This design was run with a modified .lib file in place of the original IHP SG13G2 PDK's. Gate delays, capacitances and power were changed (see the excerpt below), so these are not the results of the original IHP SG13G2. The PDK's .lef, .gds and wire RC files are unchanged.

**src/rtl/tl_pkg.sv**
```systemverilog
// Shared types and constants for the traffic light sequencer: phase codes,
// one-hot lamp encodings {R,Y,G} and default phase durations in Enable ticks.
package tl_pkg;

  typedef enum logic [2:0] {
    AR_NS = 3'd0,
    NS_G  = 3'd1,
    NS_Y  = 3'd2,
    AR_EW = 3'd3,
    EW_G  = 3'd4,
    EW_Y  = 3'd5
  } phase_e;

  localparam logic [2:0] LAMP_R = 3'b100;
  localparam logic [2:0] LAMP_Y = 3'b010;
  localparam logic [2:0] LAMP_G = 3'b001;

  localparam logic [3:0] G_TIME_DEF = 4'd10;
  localparam logic [3:0] Y_TIME_DEF = 4'd3;
  localparam logic [3:0] R_TIME_DEF = 4'd1;

endpackage

```
**src/rtl/phase_timer.sv**
```systemverilog
// 4-bit phase residency counter: synchronous clear has priority, then it
// counts on cnt_i unless sat_i holds the current value.
module phase_timer (
  input  logic       clk_i,
  input  logic       clr_i,
  input  logic       cnt_i,
  input  logic       sat_i,
  output logic [3:0] count_o
);

  logic [3:0] count_q;

  always_ff @(posedge clk_i) begin
    if (clr_i)
      count_q <= 4'd0;
    else if (cnt_i && !sat_i)
      count_q <= count_q + 4'd1;
  end

  assign count_o = count_q;

endmodule

```
**src/rtl/traffic_light_sequencer.sv**
```systemverilog
// Six-phase two-way intersection sequencer timed in Enable ticks; main road
// green holds until demand. Optional pedestrian walk under TL_PED_WALK_EN.
module traffic_light_sequencer
  import tl_pkg::*;
#(
  parameter logic [3:0] G_TIME = G_TIME_DEF,
  parameter logic [3:0] Y_TIME = Y_TIME_DEF,
  parameter logic [3:0] R_TIME = R_TIME_DEF
) (
  input  logic       Clk,
  input  logic       Clear_n,
  input  logic       Enable,
  input  logic       EW_Sense,
  output logic [2:0] NS_Light,
  output logic [2:0] EW_Light,
  output logic [2:0] Phase
`ifdef TL_PED_WALK_EN
  ,
  input  logic       Ped_Req,
  output logic       Walk
`endif
);

  phase_e     phase_q, phase_d, phaseNext;
  logic [3:0] tmrVal, dur;
  logic       tmrClr, tmrCnt, tmrSat, isLast, illegal, demand;

  phase_timer u_timer (
    .clk_i  (Clk),
    .clr_i  (tmrClr),
    .cnt_i  (tmrCnt),
    .sat_i  (tmrSat),
    .count_o(tmrVal)
  );

  always_ff @(posedge Clk) begin
    if (!Clear_n)
      phase_q <= AR_NS;
    else
      phase_q <= phase_d;
  end

  // Duration and successor of the current phase; codes 6/7 are flagged illegal.
  always_comb begin
    dur       = R_TIME;
    phaseNext = AR_NS;
    illegal   = 1'b0;
    case (phase_q)
      AR_NS:   begin dur = R_TIME; phaseNext = NS_G;  end
      NS_G:    begin dur = G_TIME; phaseNext = NS_Y;  end
      NS_Y:    begin dur = Y_TIME; phaseNext = AR_EW; end
      AR_EW:   begin dur = R_TIME; phaseNext = EW_G;  end
      EW_G:    begin dur = G_TIME; phaseNext = EW_Y;  end
      EW_Y:    begin dur = Y_TIME; phaseNext = AR_NS; end
      default: illegal = 1'b1;
    endcase
  end

  assign isLast = (tmrVal == dur - 4'd1);

  always_comb begin
    phase_d = phase_q;
    tmrClr  = 1'b0;
    tmrCnt  = 1'b0;
    tmrSat  = 1'b0;
    if (illegal) begin
      phase_d = AR_NS;
      tmrClr  = 1'b1;
    end else if (Enable) begin
      if (!isLast) begin
        tmrCnt = 1'b1;
      end else if (phase_q == NS_G && !demand) begin
        tmrCnt = 1'b1;
        tmrSat = 1'b1;
      end else begin
        phase_d = phaseNext;
        tmrClr  = 1'b1;
      end
    end
    if (!Clear_n)
      tmrClr = 1'b1;
  end

  always_comb begin
    NS_Light = LAMP_R;
    EW_Light = LAMP_R;
    case (phase_q)
      NS_G:    NS_Light = LAMP_G;
      NS_Y:    NS_Light = LAMP_Y;
      EW_G:    EW_Light = LAMP_G;
      EW_Y:    EW_Light = LAMP_Y;
      default: ;
    endcase
  end

  assign Phase = phase_q;

`ifdef TL_PED_WALK_EN
  logic pending_q, walk_q, enterEwG, leaveEwG;

  assign enterEwG = (phase_q == AR_EW) && (phase_d == EW_G);
  assign leaveEwG = (phase_q == EW_G) && (phase_d != EW_G);

  // A request coinciding with EW_G entry goes straight into Walk.
  always_ff @(posedge Clk) begin
    if (!Clear_n) begin
      pending_q <= 1'b0;
      walk_q    <= 1'b0;
    end else if (enterEwG) begin
      walk_q    <= pending_q | Ped_Req;
      pending_q <= 1'b0;
    end else begin
      pending_q <= pending_q | Ped_Req;
      if (leaveEwG)
        walk_q <= 1'b0;
    end
  end

  assign demand = EW_Sense | pending_q;
  assign Walk   = walk_q;
`else
  assign demand = EW_Sense;
`endif

endmodule

```
**config.mk**
```make
export PLATFORM = ihp-sg13g2
export DESIGN_NAME = traffic_light_sequencer
export DESIGN_NICKNAME = d
export VERILOG_FILES = /design/src/rtl/tl_pkg.sv /design/src/rtl/phase_timer.sv /design/src/rtl/traffic_light_sequencer.sv
export SDC_FILE = /design/constraint.sdc
export NUM_CORES = 1
export LEC_CHECK = 0
export BUFFER_PORTS_ARGS = -buffer_cell sg13g2_buf_2
export CAP_MARGIN = 0
export CORE_AREA = 18 18 81 84
export DETAILED_ROUTE_END_ITERATION = 8
export DIE_AREA = 0 0 99 102
export GPL_TIMING_DRIVEN = 0
export LIB_FILES = /design/modified/sg13g2_stdcell_typ_1p20V_25C.lib
export PLACE_DENSITY_LB_ADDON = 0.15
export SLEW_MARGIN = 20
export SYNTH_ARGS = -nofsm -noshare
export SYNTH_HDL_FRONTEND = slang
export SYNTH_SLANG_ARGS = --single-unit
export TNS_END_PERCENT = 5
```
**constraint.sdc**
```tcl
create_clock -name Clk -period 1.5 [get_ports Clk]
set_clock_uncertainty 0.1 [all_clocks]
set_input_delay 0.225 -clock Clk [delete_from_list [all_inputs] [get_ports Clk]]
set_output_delay 0.225 -clock Clk [all_outputs]
set_load 0.1 [all_outputs]
```
**ihp-sg13g2_excerpts/config.mk**
```make
# Excerpt of ihp-sg13g2/config.mk
# A value set with ?= is a default, which the design's own settings replace.
export DONT_USE_CELLS += \
sg13g2_lgcp_1 \
sg13g2_sighold \
sg13g2_slgcp_1 \
sg13g2_dfrbp_2
export IO_PLACER_V ?= Metal2
export IO_PLACER_H ?= Metal3
export MIN_ROUTING_LAYER    ?= Metal2
export MAX_ROUTING_LAYER    ?= Metal5
```
**ihp-sg13g2_excerpts/tech.lef**
```lef
# Excerpt of ihp-sg13g2/lef/sg13g2_tech.lef
LAYER Metal1
  TYPE ROUTING ;
  DIRECTION HORIZONTAL ;
  PITCH 0.42 ;
  WIDTH 0.16 ;
END Metal1
LAYER Metal2
  TYPE ROUTING ;
  DIRECTION VERTICAL ;
  PITCH 0.48 ;
  WIDTH 0.20 ;
END Metal2
LAYER Metal3
  TYPE ROUTING ;
  DIRECTION HORIZONTAL ;
  PITCH 0.42 ;
  WIDTH 0.20 ;
END Metal3
LAYER Metal4
  TYPE ROUTING ;
  DIRECTION VERTICAL ;
  PITCH 0.48 ;
  WIDTH 0.20 ;
END Metal4
LAYER Metal5
  TYPE ROUTING ;
  DIRECTION HORIZONTAL ;
  PITCH 0.42 ;
  WIDTH 0.20 ;
END Metal5
# Excerpt of ihp-sg13g2/lef/sg13g2_stdcell.lef
SITE CoreSite
  CLASS CORE ;
  SIZE 0.48 BY 3.78 ;
END CoreSite
```
**ihp-sg13g2_excerpts/setRC.tcl**
```tcl
# Excerpt of ihp-sg13g2/setRC.tcl
# kohm/um and pF/um, for estimates until the routed wires are extracted.
set_layer_rc -layer Metal2 -resistance 2.53519E-03 -capacitance 1.69121E-04
set_layer_rc -layer Metal3 -resistance 1.54329E-03 -capacitance 1.82832E-04
set_layer_rc -layer Metal4 -resistance 6.31424E-04 -capacitance 1.66454E-04
set_layer_rc -layer Metal5 -resistance 6.84051E-04 -capacitance 8.57431E-05
set_wire_rc -signal -resistance 2.07259E-03 -capacitance 1.73072E-04
set_wire_rc -clock -resistance 2.48603E-03 -capacitance 1.44812E-04
```
**ihp-sg13g2_excerpts/modified/cells.lib**
```liberty
/* modified .lib (not the original values) */
/* Excerpt of the modified library that the flow read. It holds, for a selection of cell families,
   the type with the most total area after synthesis of the first run. Some cells of the worst setup
   path after synthesis of the first run are included. Delay tables are given for some arcs of that
   path, cut to the rows and columns near its slews and loads. The other tables are samples, cut to
   their first index points. Other cells, attributes and tables are omitted. */
/* /design/modified/sg13g2_stdcell_typ_1p20V_25C.lib (modified) */
library (sg13g2_stdcell_typ_1p20V_25C) {
  delay_model : table_lookup;
  capacitive_load_unit (1,pf);
  leakage_power_unit : "1pW";
  time_unit : "1ns";
  voltage_unit : "1V";
  nom_voltage : 1.2;
  power_lut_template (POWER_7x7ds1) {
    variable_1 : input_transition_time;
    variable_2 : total_output_net_capacitance;
  }
  lu_table_template (TIMING_DELAY_7x7ds1) {
    variable_1 : input_net_transition;
    variable_2 : total_output_net_capacitance;
  }
  power_lut_template (passive_POWER_7x1ds1) {
    variable_1 : input_transition_time;
  }
  cell (sg13g2_a21oi_1) {
    area : 9.072;
    cell_leakage_power : 91.5816;
    pin (Y) {
      direction : "output";
      function : "!((A1*A2)+B1)";
      max_capacitance : 0.3;
      timing () {
        related_pin : "A1";
        timing_sense : negative_unate;
        timing_type : combinational;
        cell_rise (TIMING_DELAY_7x7ds1) {
          index_1 ("0.0186, 0.0966");
          index_2 ("0.001, 0.0234");
          values ( \
            "0.0586378, 0.223379", \
            "0.0908097, 0.263952" \
          );
        }
      }
    }
    pin (A1) {
      direction : "input";
      capacitance : 0.00412907;
    }
    pin (A2) {
      direction : "input";
      capacitance : 0.0041778;
    }
    pin (B1) {
      direction : "input";
      capacitance : 0.00394326;
    }
  }
  cell (sg13g2_and2_1) {
    area : 9.072;
    cell_leakage_power : 90.8226;
    pin (X) {
      direction : "output";
      function : "(A*B)";
      max_capacitance : 0.3;
      timing () {
        related_pin : "A";
        timing_sense : positive_unate;
        timing_type : combinational;
        cell_rise (TIMING_DELAY_7x7ds1) {
          index_1 ("0.0186, 0.0966, 0.174");
          index_2 ("0.001, 0.0234");
          values ( \
            "0.0981203, 0.199921", \
            "0.145761, 0.249003", \
            "0.177024, 0.281489" \
          );
        }
      }
      internal_power () {
        related_pin : "B";
        rise_power (POWER_7x7ds1) {
          index_1 ("0.0186, 0.0966");
          index_2 ("0.001, 0.0234");
          values ( \
            "0.00913822, 0.00960888", \
            "0.00884992, 0.00927124" \
          );
        }
      }
    }
    pin (A) {
      direction : "input";
      capacitance : 0.00330533;
    }
    pin (B) {
      direction : "input";
      capacitance : 0.00329696;
    }
  }
  cell (sg13g2_buf_4) {
    area : 14.5152;
    cell_leakage_power : 357.595;
    pin (X) {
      direction : "output";
      function : "A";
      max_capacitance : 1.2;
      timing () {
        related_pin : "A";
        timing_sense : positive_unate;
        timing_type : combinational;
        cell_rise (TIMING_DELAY_7x7ds1) {
          index_1 ("0.0186, 0.0966");
          index_2 ("0.001, 0.0936, 0.156");
          values ( \
            "0.0850352, 0.175766, 0.228593", \
            "0.135074, 0.227225, 0.279776" \
          );
        }
      }
    }
    pin (A) {
      direction : "input";
      capacitance : 0.00470173;
    }
  }
  cell (sg13g2_dfrbpq_1) {
    area : 48.9888;
    cell_leakage_power : 352.256;
    pin (Q) {
      direction : "output";
      function : "IQ";
      max_capacitance : 0.3;
      timing () {
        related_pin : "CLK";
        timing_sense : non_unate;
        timing_type : rising_edge;
        cell_fall (TIMING_DELAY_7x7ds1) {
          index_1 ("0.0186, 0.0966");
          index_2 ("0.0648, 0.108, 0.18, 0.3");
          values ( \
            "0.412177, 0.543141, 0.760971, 1.12378", \
            "0.46402, 0.594777, 0.813239, 1.1754" \
          );
        }
      }
    }
    pin (CLK) {
      direction : "input";
      capacitance : 0.00301895;
      internal_power () {
        rise_power (passive_POWER_7x1ds1) {
          index_1 ("0.0186, 0.0966");
          values ( \
            "0.0148027, 0.0142851" \
          );
        }
      }
    }
    pin (D) {
      direction : "input";
      capacitance : 0.00154739;
    }
    pin (RESET_B) {
      direction : "input";
      capacitance : 0.00554446;
    }
    ff (IQ,IQN) {
      clear : "RESET_B'";
      clocked_on : "CLK";
      next_state : "D";
    }
  }
  cell (sg13g2_inv_1) {
    area : 5.4432;
    cell_leakage_power : 50.4026;
    pin (Y) {
      direction : "output";
      function : "!(A)";
      max_capacitance : 0.3;
      timing () {
        related_pin : "A";
        timing_sense : negative_unate;
        timing_type : combinational;
        cell_rise (TIMING_DELAY_7x7ds1) {
          index_1 ("0.3294, 0.6408");
          index_2 ("0.001, 0.0234, 0.039");
          values ( \
            "0.121671, 0.421912, 0.5473", \
            "0.149531, 0.571604, 0.740657" \
          );
        }
      }
    }
    pin (A) {
      direction : "input";
      capacitance : 0.00312552;
    }
  }
  cell (sg13g2_mux2_1) {
    area : 18.144;
    cell_leakage_power : 194.608;
    pin (X) {
      direction : "output";
      function : "(!S*A0)+(S*A1)";
      max_capacitance : 0.3;
      timing () {
        related_pin : "A0";
        timing_sense : positive_unate;
        timing_type : combinational;
        cell_rise (TIMING_DELAY_7x7ds1) {
          index_1 ("0.0186, 0.0966");
          index_2 ("0.001, 0.0234, 0.039");
          values ( \
            "0.0964255, 0.182619, 0.236797", \
            "0.13977, 0.226369, 0.280665" \
          );
        }
      }
    }
    pin (A0) {
      direction : "input";
      capacitance : 0.00314202;
    }
    pin (A1) {
      direction : "input";
      capacitance : 0.00325961;
    }
    pin (S) {
      direction : "input";
      capacitance : 0.00570685;
    }
  }
  cell (sg13g2_nand2_1) {
    area : 7.2576;
    pin (Y) {
      direction : "output";
      function : "!(A*B)";
      max_capacitance : 0.3;
      timing () {
        related_pin : "A";
        timing_sense : negative_unate;
        timing_type : combinational;
        cell_fall (TIMING_DELAY_7x7ds1) {
          index_1 ("0.174, 0.3294");
          index_2 ("0.039, 0.0648, 0.108");
          values ( \
            "0.297209, 0.41515, 0.609191", \
            "0.371901, 0.50104, 0.700234" \
          );
        }
      }
    }
    pin (A) {
      direction : "input";
      capacitance : 0.00343426;
    }
    pin (B) {
      direction : "input";
      capacitance : 0.00354396;
    }
  }
  cell (sg13g2_nand3_1) {
    area : 9.072;
    cell_leakage_power : 54.0546;
    pin (Y) {
      direction : "output";
      function : "!(A*B*C)";
      max_capacitance : 0.3;
    }
    pin (A) {
      direction : "input";
      capacitance : 0.00342693;
    }
    pin (B) {
      direction : "input";
      capacitance : 0.00358129;
    }
    pin (C) {
      direction : "input";
      capacitance : 0.00354521;
    }
  }
  cell (sg13g2_nor2_1) {
    area : 7.2576;
    cell_leakage_power : 67.9973;
    pin (Y) {
      direction : "output";
      function : "!(A+B)";
      max_capacitance : 0.3;
      timing () {
        related_pin : "B";
        timing_sense : negative_unate;
        timing_type : combinational;
        cell_rise (TIMING_DELAY_7x7ds1) {
          index_1 ("0.3294, 0.6408, 1.263, 2.5074");
          index_2 ("0.0648, 0.108");
          values ( \
            "0.659088, 0.958132", \
            "0.818918, 1.13394", \
            "1.06203, 1.43226", \
            "1.40358, 1.87992" \
          );
        }
      }
      internal_power () {
        related_pin : "B";
        rise_power (POWER_7x7ds1) {
          index_1 ("0.0186, 0.0966");
          index_2 ("0.001, 0.0234, 0.039");
          values ( \
            "0.00214703, 0.00254861, 0.00255102", \
            "0.00206685, 0.00230515, 0.00233929" \
          );
        }
      }
    }
    pin (A) {
      direction : "input";
      capacitance : 0.00392248;
    }
    pin (B) {
      direction : "input";
      capacitance : 0.00376559;
    }
  }
  cell (sg13g2_o21ai_1) {
    area : 9.072;
    cell_leakage_power : 72.1848;
    pin (Y) {
      direction : "output";
      function : "!((A1+A2)*B1)";
      max_capacitance : 0.3;
      timing () {
        related_pin : "A1";
        timing_sense : negative_unate;
        timing_type : combinational;
        cell_rise (TIMING_DELAY_7x7ds1) {
          index_1 ("0.0186, 0.0966, 0.174");
          index_2 ("0.001, 0.0234");
          values ( \
            "0.0828835, 0.277297", \
            "0.118232, 0.31748", \
            "0.141216, 0.351869" \
          );
        }
      }
    }
    pin (A1) {
      direction : "input";
      capacitance : 0.00414701;
    }
    pin (A2) {
      direction : "input";
      capacitance : 0.00410894;
    }
    pin (B1) {
      direction : "input";
      capacitance : 0.00394784;
    }
  }
  cell (sg13g2_or2_1) {
    area : 9.072;
    cell_leakage_power : 111.448;
    pin (X) {
      direction : "output";
      function : "(A+B)";
      max_capacitance : 0.3;
      timing () {
        related_pin : "A";
        timing_sense : positive_unate;
        timing_type : combinational;
        cell_rise (TIMING_DELAY_7x7ds1) {
          index_1 ("0.0186, 0.0966");
          index_2 ("0.001, 0.0234, 0.039");
          values ( \
            "0.069331, 0.150479, 0.203902", \
            "0.115042, 0.196834, 0.250322" \
          );
        }
      }
    }
    pin (A) {
      direction : "input";
      capacitance : 0.00246875;
    }
    pin (B) {
      direction : "input";
      capacitance : 0.00229712;
    }
  }
  cell (sg13g2_tiehi) {
    area : 7.2576;
    cell_leakage_power : 55.7435;
    pin (L_HI) {
      direction : "output";
      function : "1";
    }
  }
  cell (sg13g2_xnor2_1) {
    area : 14.5152;
    cell_leakage_power : 130.494;
    pin (Y) {
      direction : "output";
      function : "!(A^B)";
      max_capacitance : 0.3;
      timing () {
        related_pin : "A";
        timing_sense : non_unate;
        timing_type : combinational;
        cell_rise (TIMING_DELAY_7x7ds1) {
          index_1 ("0.0186, 0.0966, 0.174");
          index_2 ("0.001, 0.0234, 0.039");
          values ( \
            "0.069627, 0.238611, 0.353724", \
            "0.10488, 0.279786, 0.395365", \
            "0.12678, 0.31535, 0.431927" \
          );
        }
      }
    }
    pin (A) {
      direction : "input";
      capacitance : 0.00697102;
    }
    pin (B) {
      direction : "input";
      capacitance : 0.0063095;
    }
  }
}
```
Results with the modified .lib:
## Use of the excerpt's cells after synthesis of the first run

Cells by type:

| cell | number | area (um^2) |
|---|---|---|
| dfrbpq_1 | 7 | 342.9 |
| nor2_1 | 8 | 58.1 |
| and2_1 | 6 | 54.4 |
| mux2_1 | 3 | 54.4 |
| o21ai_1 | 6 | 54.4 |
| a21oi_1 | 5 | 45.4 |
| nand3_1 | 5 | 45.4 |
| nand2_1 | 5 | 36.3 |
| xnor2_1 | 2 | 29.0 |
| inv_1 | 4 | 21.8 |
| or2_1 | 2 | 18.1 |
| buf_4 | 1 | 14.5 |
| tiehi | 1 | 7.3 |
| other types (9) | 18 | 197.8 |
| total | 73 | 979.8 |

## Worst setup path after synthesis of the first run, arc by arc

No wires, ideal clock.

- Kind: register to output
- Clock arrival at the launching flip-flop: 0.0000 ns

Arcs:

| cell | timing arc | edges | slew at the input (ns) | fanout | load (pF) | cell delay (ns) | output arrival (ns) |
|---|---|---|---|---|---|---|---|
| dfrbpq_1 | CLK -> Q | rise -> fall | 0.0000 | 4 | 0.1100 | 0.5370 | 0.5370 |
| inv_1 | A -> Y | fall -> rise | 0.4622 | 5 | 0.0174 | 0.3918 | 0.9289 |
| nand2_1 | A -> Y | rise -> fall | 0.3228 | 2 | 0.1037 | 0.6764 | 1.6053 |
| nor2_1 | B -> Y | fall -> rise | 0.7129 | 1 | 0.1000 | 1.1090 | 2.7143 |

- Data arrival time: 2.7143 ns
- Data required time: 1.1750 ns
- Slack: -1.5393 ns

Results with the modified .lib:
==> flow_summary.json, run 1 <==
{
  "ys_seq_area_frac": 0.350,
  "critPathKind": "reg2reg",
  "timing.fmax_mhz": 615,
  "cts_buffer_depth": 2,
  "cts_tree": "built",
  "post_drt_wl_per_cell_um": 18.7,
  "slew_headroom": 0.897,
  "coreArea_um2": 4010,
  "clk_pin_slew_ns": 0.06,
  "cts_root_buffer": "buf_2",
  "ant_nets": 0,
  "grt_max_degree": 9,
  "area_delta_synth_final_pct": 42.2,
  "routabilityCongestion": 0.440,
  "chipHeight_um": 102,
  "rsz0062_at_grt": "true",
  "grt_usage": 0.0302,
  "grt_pass1_vias": 596,
  "die_x_um": 99,
  "fin_nets": 113,
  "worst_ep_required_time_ns": 1.43,
  "place_hpwl_um": 1560,
  "place_area_um2": 1180,
  "grt_pass1_wl_um": 3390,
  "vias": 580,
  "ctsHoldBuffers": 0,
  "start_util": 0.244,
  "ios": 13,
  "hold_ws_ns": 0.204,
  "antenna_cells": 0,
  "layout_commonest_cell": "buf_2",
  "crit_path_end_kind": "flop",
  "synth_area_um2": 980,
  "cts_buffers": 3,
  "hold_class": "in2reg",
  "fp.dieArea_um2": 10100,
  "violations": "setup timing",
  "crit_path_max_fanout": 6,
  "synth_warnings": 1,
  "grt_overflow": 0,
  "drt-total-wl_um": 2020,
  "setup_slack_ns": -0.127,
  "fillCellCount": 270,
  "antenna_found_initial": 0,
  "dr.pass1.iters": 4,
  "layout_common_cells": "14 x buf_2, 8 x buf_1, 7 x tiehi, 7 x buf_8, 7 x nor2_1",
  "final_hold_viol_count": 0,
  "drv_slew": 0,
  "portBuffers": 12,
  "vias_per_cell": 5.37,
  "cp-start-kind": "flop",
  "htree_levels": 1,
  "post-route-period-util": 1.08,
  "nWellTaps": 0,
  "drv_cap": 0,
  "p_leak_nw": 163,
  "syn_inst": 73,
  "cts.sinks": 7,
  "clock_latency_ns": 0.19,
  "drive_gt1_frac": 0.269,
  "ys_seq_elements": 7,
  "tightest_slew_ns": 0.259,
  "final_area_um2": 1390,
  "first_iter_violations": 21,
  "drv_fanout": 0,
  "num_rows": 17,
  "crit_arrival_ns": 1.56,
  "synth.avg_cell_area_um2": 13.4,
  "drc": 0,
  "ir_drop_mv": 4.65,
  "powerDensity_nw_per_um2": 840,
  "synthDistinctLibCells": 22,
  "layout_min_cycle_time_ns": 1.63,
  "status": "finished with violations",
  "finalSetupViolCount": 8
}
## flip-flops by register name (all words and copies together) (netlist names)
| signal | flops |
|---|---|
| Phase | 3 |
| u_timer.count_o | 4 |
## per-stage QoR
step / total power, mW / utilization / setup TNS (ns) / std cells / worst slack [ns]
finish: 1.17 / 0.348 / -0.695 / 108 / -0.127
global route: 1.23 / 0.348 / -1.79 / 108 / -0.245
global placement: 0.914 / 0.288 / -1.12 / 91 / -0.211
detailed placement: 0.919 / 0.294 / -2.28 / 94 / -0.363
CTS: 1.15 / 0.340 / -0.741 / 108 / -0.146
floorplan: 0.819 / - / -3.11 / 79 / -0.458
## repair_timing
item,in CTS,in global routing
setup buffers,10,0
pin swaps,7,3
endpoints found under the hold margin,0,0
setup endpoints to repair,12,11
resized for setup,15,4
## cell type report
type,instances,area [um^2],share of cell area
flip-flops and latches,7,348,0.250
tie cells,7,50.8,0.0365
inverters,4,27.2,0.0195
repair buffers,25,305,0.219
clock inverters,1,5.44,0.00391
clock buffers,3,27.2,0.0195
plain buffers,2,32.7,0.0234
multi-input cells,59,597,0.428
## report_power, final
part | switching (mW) | internal, mW | total (mW)
registers | 0.0207 | 0.392 | 0.412
clock network | 0.0470 | 0.0570 | 0.104
logic | 0.361 | 0.293 | 0.655
## synth_stat cells
cell      count  share of area
nor2_1        8          0.059
dfrbpq_1      7           0.35
and2_1        6          0.056
o21ai_1       6          0.056
a21oi_1       5          0.046
nand2_1       5          0.037
nand3_1       5          0.046
inv_1         4          0.022
a21o_1        3          0.039
mux2_1        3          0.056
nand2b_1      3          0.028
nand4_1       3          0.033
nor3_1        3          0.028
or2_1         2          0.019
xnor2_1       2          0.030
xor2_1        2          0.030
and3_1        1          0.013
buf_2         1         0.0093
buf_4         1          0.015
nand3b_1      1          0.013
nor2b_1       1         0.0093
tiehi         1         0.0074
## path summary, 6_finish.rpt
check                          start                 end  slack [ns]  cells after the start
setup / recovery            Phase[0]  u_timer.count_o[0]       -0.13                      7
setup reg to reg            Phase[0]  u_timer.count_o[0]       -0.13                      7
hold / removal               Clear_n            Phase[2]        0.20                      3
hold reg to reg   u_timer.count_o[3]  u_timer.count_o[3]        0.41                      2
## worst max-delay path, stage by stage, from the launching register on
cell and delay [ns]:
dfrbpq_2 0.29, buf_8 0.11, xor2_1 0.17, nand4_1 0.21
buf_1 0.16, a21oi_2 0.14, a21oi_1 0.13, mux2_1 0.17
## per-layer routing
layer   up-vias  wire [um]  GRT usage  part of all wire
Metal3        7        986     0.0509              0.49
Metal4        0         22          0             0.011
Metal2      256       1010     0.0719              0.50
Metal5        -          0          0                 0
Metal1      317          -          -                 -
## cells by family after synthesis
| family | synth area share |
|---|---|
| multiplexers | 0.0556 |
| AND/OR/NAND/NOR | 0.341 |
| buffers and inverters | 0.0463 |
| flip-flops | 0.350 |
| other | 0.00741 |
| XOR/XNOR | 0.0593 |
| AO/OA/AOI/OAI | 0.141 |
Note: power is estimated with default switching activity, not from simulation.
==> run 2, diff against run 1 <==
--- a/config.mk
+++ b/config.mk
@@ -5,6 +5,7 @@
 export SDC_FILE = /design/constraint.sdc
 export NUM_CORES = 1
 export LEC_CHECK = 0
+export ABC_AREA = 1
 export BUFFER_PORTS_ARGS = -buffer_cell sg13g2_buf_2
 export CAP_MARGIN = 0
 export CORE_AREA = 18 18 81 84
Results with the modified .lib:
==> run 2 against run 1 <==
  * The run still ends with setup timing unresolved
  * Combinational power is 15% higher
  * Hold slack improved by 0.13 ns
  * Routed wire length is 1.5% lower
  * Sequential cell count did not move
  * Critical path depth is the same
  * Sequential power rose by 7.5%
  * Setup slack worse by 0.024 ns
  * Critical path type is now reg2out
  * Highest routed layer unchanged
==> flow_summary.json, run 2 <==
{
  "status": "finished with violations",
  "violations": "setup timing",
  "cts_buffer_depth": 2,
  "reg2reg_depth": 8,
  "ys_seq_area_frac": 0.376,
  "ant_nets": 0,
  "preCtsSetupSlack_ns": -0.308,
  "postLayoutCoreUtil": 0.326,
  "first_iter_violations": 41,
  "routabilityCongestion": 0.454,
  "fp.dieArea_um2": 10100,
  "slew_headroom": 0.853,
  "crit_arrival_ns": 1.33,
  "critPathKind": "reg2out",
  "fin_nets": 115,
  "drt-total-wl_um": 1990,
  "pwr-share-clk": 0.085,
  "tns_ns": -0.845,
  "coreArea_um2": 4010,
  "grt_max_degree": 9,
  "final_hold_viol_count": 0,
  "startpoint": "Phase[0]",
  "drive_gt1_frac": 0.336,
  "post_synth_main_area_contributors": "dfrbpq_1 38%, nand2_1 11%, nor2_1 8.7%",
  "power_mw": 1.31,
  "cp-start-kind": "flop",
  "multiInputGateArea_um2": 483,
  "ys_seq_elements": 7,
  "post_drt_wl_per_cell_um": 18.1,
  "rsz0062_at_grt": "true",
  "synth_warnings": 1,
  "yosysTopAreaCell": "dfrbpq_1",
  "drv_slew": 0,
  "synth_top_area_share": 0.376,
  "cts_root_buffer": "buf_2",
  "synth_area_um2": 913,
  "ff_latch_area_um2": 348,
  "nWellTaps": 0,
  "drc": 0,
  "area_delta_synth_final_pct": 43.1,
  "synth_xor_xnor_area_share": 0.0159,
  "clock_latency_ns": 0.20,
  "cts_buffers": 3,
  "timing.fmax_mhz": 606,
  "yosys.area_share.simple": 0.451,
  "grt_usage": 0.0304,
  "synth_compound_gate_area_share": 0.0457,
  "post-route-period-util": 1.10,
  "grt_pass1_vias": 538,
  "place_area_um2": 1090,
  "endpoint": "NS_Light[2]",
  "fillCellCount": 294,
  "drv_cap": 0,
  "p_seq_frac": 0.338,
  "final_area_um2": 1310,
  "powerDensity_nw_per_um2": 1000,
  "ctsHoldBuffers": 0,
  "worst_ep_required_time_ns": 1.17,
  "antenna_cells": 0,
  "layout_common_cells": "14 x nand2_1, 12 x buf_1, 10 x buf_2",
  "grt_pass1_wl_um": 3240,
  "dr.pass1.iters": 4,
  "vias_per_cell": 4.78,
  "intPower_uw": 748,
  "cts.sinks": 7,
  "largest_reg_flops": 4,
  "ys_top_cells_by_count": "14 x nand2_1, 11 x nor2_1, 8 x inv_1, 8 x nand3_1, 7 x dfrbpq_1",
  "synthFlopType": "dfrbpq_1",
  "setup_slack_ns": -0.150,
  "antenna_found_initial": 0,
  "pwr-share-comb": 0.577,
  "netSwitchingFraction": 0.429,
  "synth.avg_cell_area_um2": 12.3,
  "power_switching_uw": 562,
  "ir_drop_mv": 5.01,
  "place_hpwl_um": 1430,
  "synth.most_common_cell": "nand2_1",
  "crit_path_end_kind": "output port",
  "num_rows": 17,
  "synth_comb_area_leader": "simple AND/OR/NAND/NOR gates",
  "chipHeight_um": 102,
  "finalSetupViolCount": 10,
  "hold_class": "reg2reg",
  "crit_path_max_fanout": 6,
  "p_leak_nw": 163,
  "reg2reg_from": "Phase[2]",
  "synthDistinctLibCells": 18,
  "die_x_um": 99,
  "portBuffers": 12,
  "synth.mux.area_fraction": 0,
  "tightest_slew_ns": 0.367,
  "layout_commonest_cell": "nand2_1",
  "syn_inst": 74,
  "clk_pin_slew_ns": 0.08,
  "drv_fanout": 0,
  "htree_levels": 1,
  "reg2reg_slack_ns": -0.10,
  "grt_overflow": 0,
  "layout_min_cycle_time_ns": 1.65,
  "vias": 526,
  "ios": 13,
  "r2r-end": "u_timer.count_o[2]",
  "start_util": 0.228,
  "cts_tree": "built"
}
-- run 2: cell types whose count changed in the layout (fill, tap and decap cells not counted), sizes merged, moves of 4 or more --
cell	before	now
inv	5	14
o21ai	6	0
nor2b	1	5
and2	6	0
nand2	5	17
-- run 2: logic make-up after synthesis --
family	Yosys count
other	1
flip-flops	7
XOR/XNOR	1
buffers and inverters	13
AND/OR/NAND/NOR	48
AO/OA/AOI/OAI	4
-- run 2: final cells by class --
type | count | area share
clock inverter | 1 | 0.00417
clock buffer | 3 | 0.0208
multi-input combinational | 53 | 0.369
inverter | 13 | 0.0861
timing repair buffer | 26 | 0.214
tie | 7 | 0.0389
sequential | 7 | 0.267
-- run 2: how the worst min path moves through the flow --
| stage | startpoint | endpoint | slack, ns | cells past startpoint |
|---|---|---|---|---|
| final | u_timer.count_o[2] | u_timer.count_o[2] | 0.34 | 2 |
| after global routing | Enable | u_timer.count_o[0] | 0.36 | 6 |
| after CTS | u_timer.count_o[2] | u_timer.count_o[2] | 0.34 | 2 |
| after detailed placement | u_timer.count_o[2] | u_timer.count_o[2] | 0.32 | 2 |
| after global placement | u_timer.count_o[2] | u_timer.count_o[2] | 0.31 | 2 |
| after floorplan | u_timer.count_o[2] | u_timer.count_o[2] | 0.29 | 2 |
-- run 2: per-layer routing --
| layer | vias up | track usage | routed length (um) |
|---|---|---|---|
| Metal5 | - | 0 | 0 |
| Metal4 | 0 | 0 | 24 |
| Metal3 | 6 | 0.0409 | 779 |
| Metal2 | 219 | 0.0851 | 1180 |
| Metal1 | 301 | - | - |
-- run 2: through the flow --
stage          cells  hold WS (ns)
2_1_floorplan     80         0.287
3_5_place_dp      93         0.318
3_3_place_gp      92         0.310
6_report         110         0.336
4_1_cts          104         0.341
5_1_grt          110         0.357
-- run 2: critical path, stage by stage, from the launching register on --
cell and delay (ns):
dfrbpq_2 0.36, inv_4 0.10, nand3_1 0.07, buf_4 0.12, buf_1 0.12, inv_4 0.08
nor2_2 0.11, buf_8 0.17
-- run 2: what timing repair did --
item                       CTS  global route
setup endpoints to repair   12            12
gates resized for setup      9             6
setup buffers                7             6
pin swaps                    6             7
-- run 2: power groups by stage --
stage	logic [mW]	clock network, mW	registers (mW)
after global routing	0.808	0.123	0.447
final	0.756	0.111	0.443
after CTS	0.711	0.114	0.442
after global placement	0.585	0	0.463
after floorplan	0.406	0	0.528
after detailed placement	0.598	0	0.452
==> run 3, diff against run 2 <==
--- a/config.mk
+++ b/config.mk
@@ -9,11 +9,14 @@
 export BUFFER_PORTS_ARGS = -buffer_cell sg13g2_buf_2
 export CAP_MARGIN = 0
 export CORE_AREA = 18 18 81 84
+export CTS_BUF_LIST = sg13g2_buf_4 sg13g2_buf_8
+export CTS_CLUSTER_DIAMETER = 50
 export DETAILED_ROUTE_END_ITERATION = 8
 export DIE_AREA = 0 0 99 102
 export GPL_TIMING_DRIVEN = 0
 export LIB_FILES = /design/modified/sg13g2_stdcell_typ_1p20V_25C.lib
 export PLACE_DENSITY_LB_ADDON = 0.15
+export SETUP_SLACK_MARGIN = 0.15
 export SLEW_MARGIN = 20
 export SYNTH_ARGS = -nofsm -noshare
 export SYNTH_HDL_FRONTEND = slang
Results with the modified .lib:
==> run 3 against run 2 <==
  * The run still ends with setup timing unresolved
  * Count of clock-buffer cells in the layout unchanged
  * Maximum frequency up 1.4%
  * Critical path depth up 1
  * Non-clock buffer count down 2
  * Die area unchanged
  * Critical endpoint unchanged
==> flow_summary.json, run 3 (synthesis results as in run 2) <==
{
  "nWellTaps": 0,
  "layout_min_cycle_time_ns": 1.63,
  "grt_overflow": 0,
  "rsz0062_at_grt": "true",
  "reg2reg_slack_ns": -0.11,
  "htree_levels": 1,
  "worst_ep_required_time_ns": 1.17,
  "timing.fmax_mhz": 614,
  "reg2reg_from": "Phase[2]",
  "drv_slew": 0,
  "hold_class": "reg2reg",
  "ios": 13,
  "cts_buffers": 3,
  "post-route-period-util": 1.09,
  "min_path_cells": 2,
  "place_hpwl_um": 1430,
  "wl_metal3_um": 820,
  "grt_max_degree": 7,
  "startpoint": "Phase[2]",
  "vias_per_cell": 5.06,
  "drc": 0,
  "largest_reg_flops": 4,
  "powerDensity_nw_per_um2": 1030,
  "postLayoutCoreUtil": 0.338,
  "start_util": 0.228,
  "fillCellCount": 290,
  "critPathKind": "reg2out",
  "area_delta_synth_final_pct": 48.3,
  "status": "finished with violations",
  "preCtsSetupSlack_ns": -0.308,
  "multiInputGateArea_um2": 490,
  "drv_cap": 0,
  "antenna_cells": 0,
  "p_leak_nw": 162,
  "hold_ws_ns": 0.354,
  "vias": 547,
  "cts_root_buffer": "buf_4",
  "chipHeight_um": 102,
  "post_drt_wl_per_cell_um": 18.7,
  "die_x_um": 99,
  "first_iter_violations": 46,
  "ir_drop_mv": 6.65,
  "finalSetupViolCount": 11,
  "netSwitchingFraction": 0.411,
  "antenna_found_initial": 0,
  "clk_pin_slew_ns": 0.05,
  "drive_gt1_frac": 0.352,
  "grt_usage": 0.0305,
  "cp-start-kind": "flop",
  "pwr-share-clk": 0.115,
  "dr_wl_metal4_um": 13,
  "setup_slack_ns": -0.128,
  "violations": "setup timing",
  "crit_path_max_fanout": 4,
  "crit_path_end_kind": "output port",
  "crit_arrival_ns": 1.30,
  "drt-metal2-wl_um": 1190,
  "grt_pass1_vias": 554,
  "ff_latch_area_um2": 348,
  "grt_pass1_wl_um": 3300,
  "drt-total-wl_um": 2020,
  "power_mw": 1.40,
  "tns_ns": -0.798,
  "ant_nets": 0,
  "ctsHoldBuffers": 0,
  "clock_latency_ns": 0.21,
  "cts_buffer_depth": 2,
  "drv_fanout": 0,
  "power_switching_uw": 573,
  "reg2reg_depth": 10,
  "num_rows": 17,
  "min_from": "u_timer.count_o[2]",
  "p_seq_frac": 0.316,
  "slew_headroom": 0.859,
  "cts.sinks": 7,
  "final_hold_viol_count": 0,
  "coreArea_um2": 4010,
  "layout_commonest_cell": "nand2_1",
  "intPower_uw": 822,
  "dr.pass1.iters": 4,
  "cts_tree": "built",
  "pwr-share-comb": 0.569,
  "layout_common_cells": "14 x nand2_1, 10 x buf_1, 8 x nand3_1, 8 x nor2_1",
  "tightest_slew_ns": 0.353,
  "fp.dieArea_um2": 10100,
  "fin_nets": 113,
  "routabilityCongestion": 0.454,
  "portBuffers": 12
}
## run 3: cell types whose count changed in the layout (fill, tap and decap cells not counted)
| cell | before | now |
|---|---|---|
| buf_1 | 12 | 10 |
| buf_2 | 10 | 5 |
| buf_4 | 4 | 6 |
| buf_8 | 3 | 6 |
| nor3_1 | 2 | 1 |
| nor3_2 | 0 | 1 |
## run 3: power groups by stage
| stage | Clock, mW | Combinational, mW | Sequential [mW] |
|---|---|---|---|
| floorplan | 0 | 0.406 | 0.528 |
| global placement | 0 | 0.585 | 0.463 |
| detailed placement | 0 | 0.598 | 0.452 |
| CTS | 0.164 | 0.756 | 0.442 |
| global route | 0.173 | 0.844 | 0.446 |
| finish | 0.160 | 0.794 | 0.441 |
## run 3: worst paths after layout
path	to
worst max-delay path	NS_Light[2]
worst min-delay path	u_timer.count_o[2]
worst max register to register	Phase[1]
worst min register to register	u_timer.count_o[2]
## run 3: per-stage QoR
stage               area, um^2  std cells
floorplan                  974         80
CTS                       1310        106
global route              1350        108
finish                    1350        108
global placement          1080         92
detailed placement        1090         93
## run 3: cell type report
| class | instances | share of cell area |
|---|---|---|
| clock buffers | 3 | 0.0322 |
| repair buffers | 24 | 0.224 |
| clock inverters | 1 | 0.00402 |
| flip-flops and latches | 7 | 0.257 |
| multi-input cells | 53 | 0.362 |
| inverters | 13 | 0.0831 |
| tie cells | 7 | 0.0375 |
## run 3: worst max-delay path, cell delays in order (launching register included)
cell      delay, ns
dfrbpq_2       0.28
buf_8          0.11
inv_8          0.05
nand3_1        0.05
buf_4          0.12
buf_1          0.11
inv_4          0.09
nor2_2         0.12
buf_8          0.17
## run 3: per-layer routing
layer   global-route usage  part of all wire  vias to the layer above
Metal1                   -                 -                      299
Metal3              0.0416              0.41                        4
Metal5                   0                 0                        -
Metal2              0.0846              0.59                      244
Metal4                   0            0.0064                        0
## run 3: repair_timing
action / 4_1_cts / 5_1_grt
endpoints found under the hold margin: 0 / 0
gates resized for setup: 15 / 6
pin swaps: 6 / 7
setup buffers: 9 / 2
setup endpoints to repair: 14 / 14
gates cloned: 0 / 0
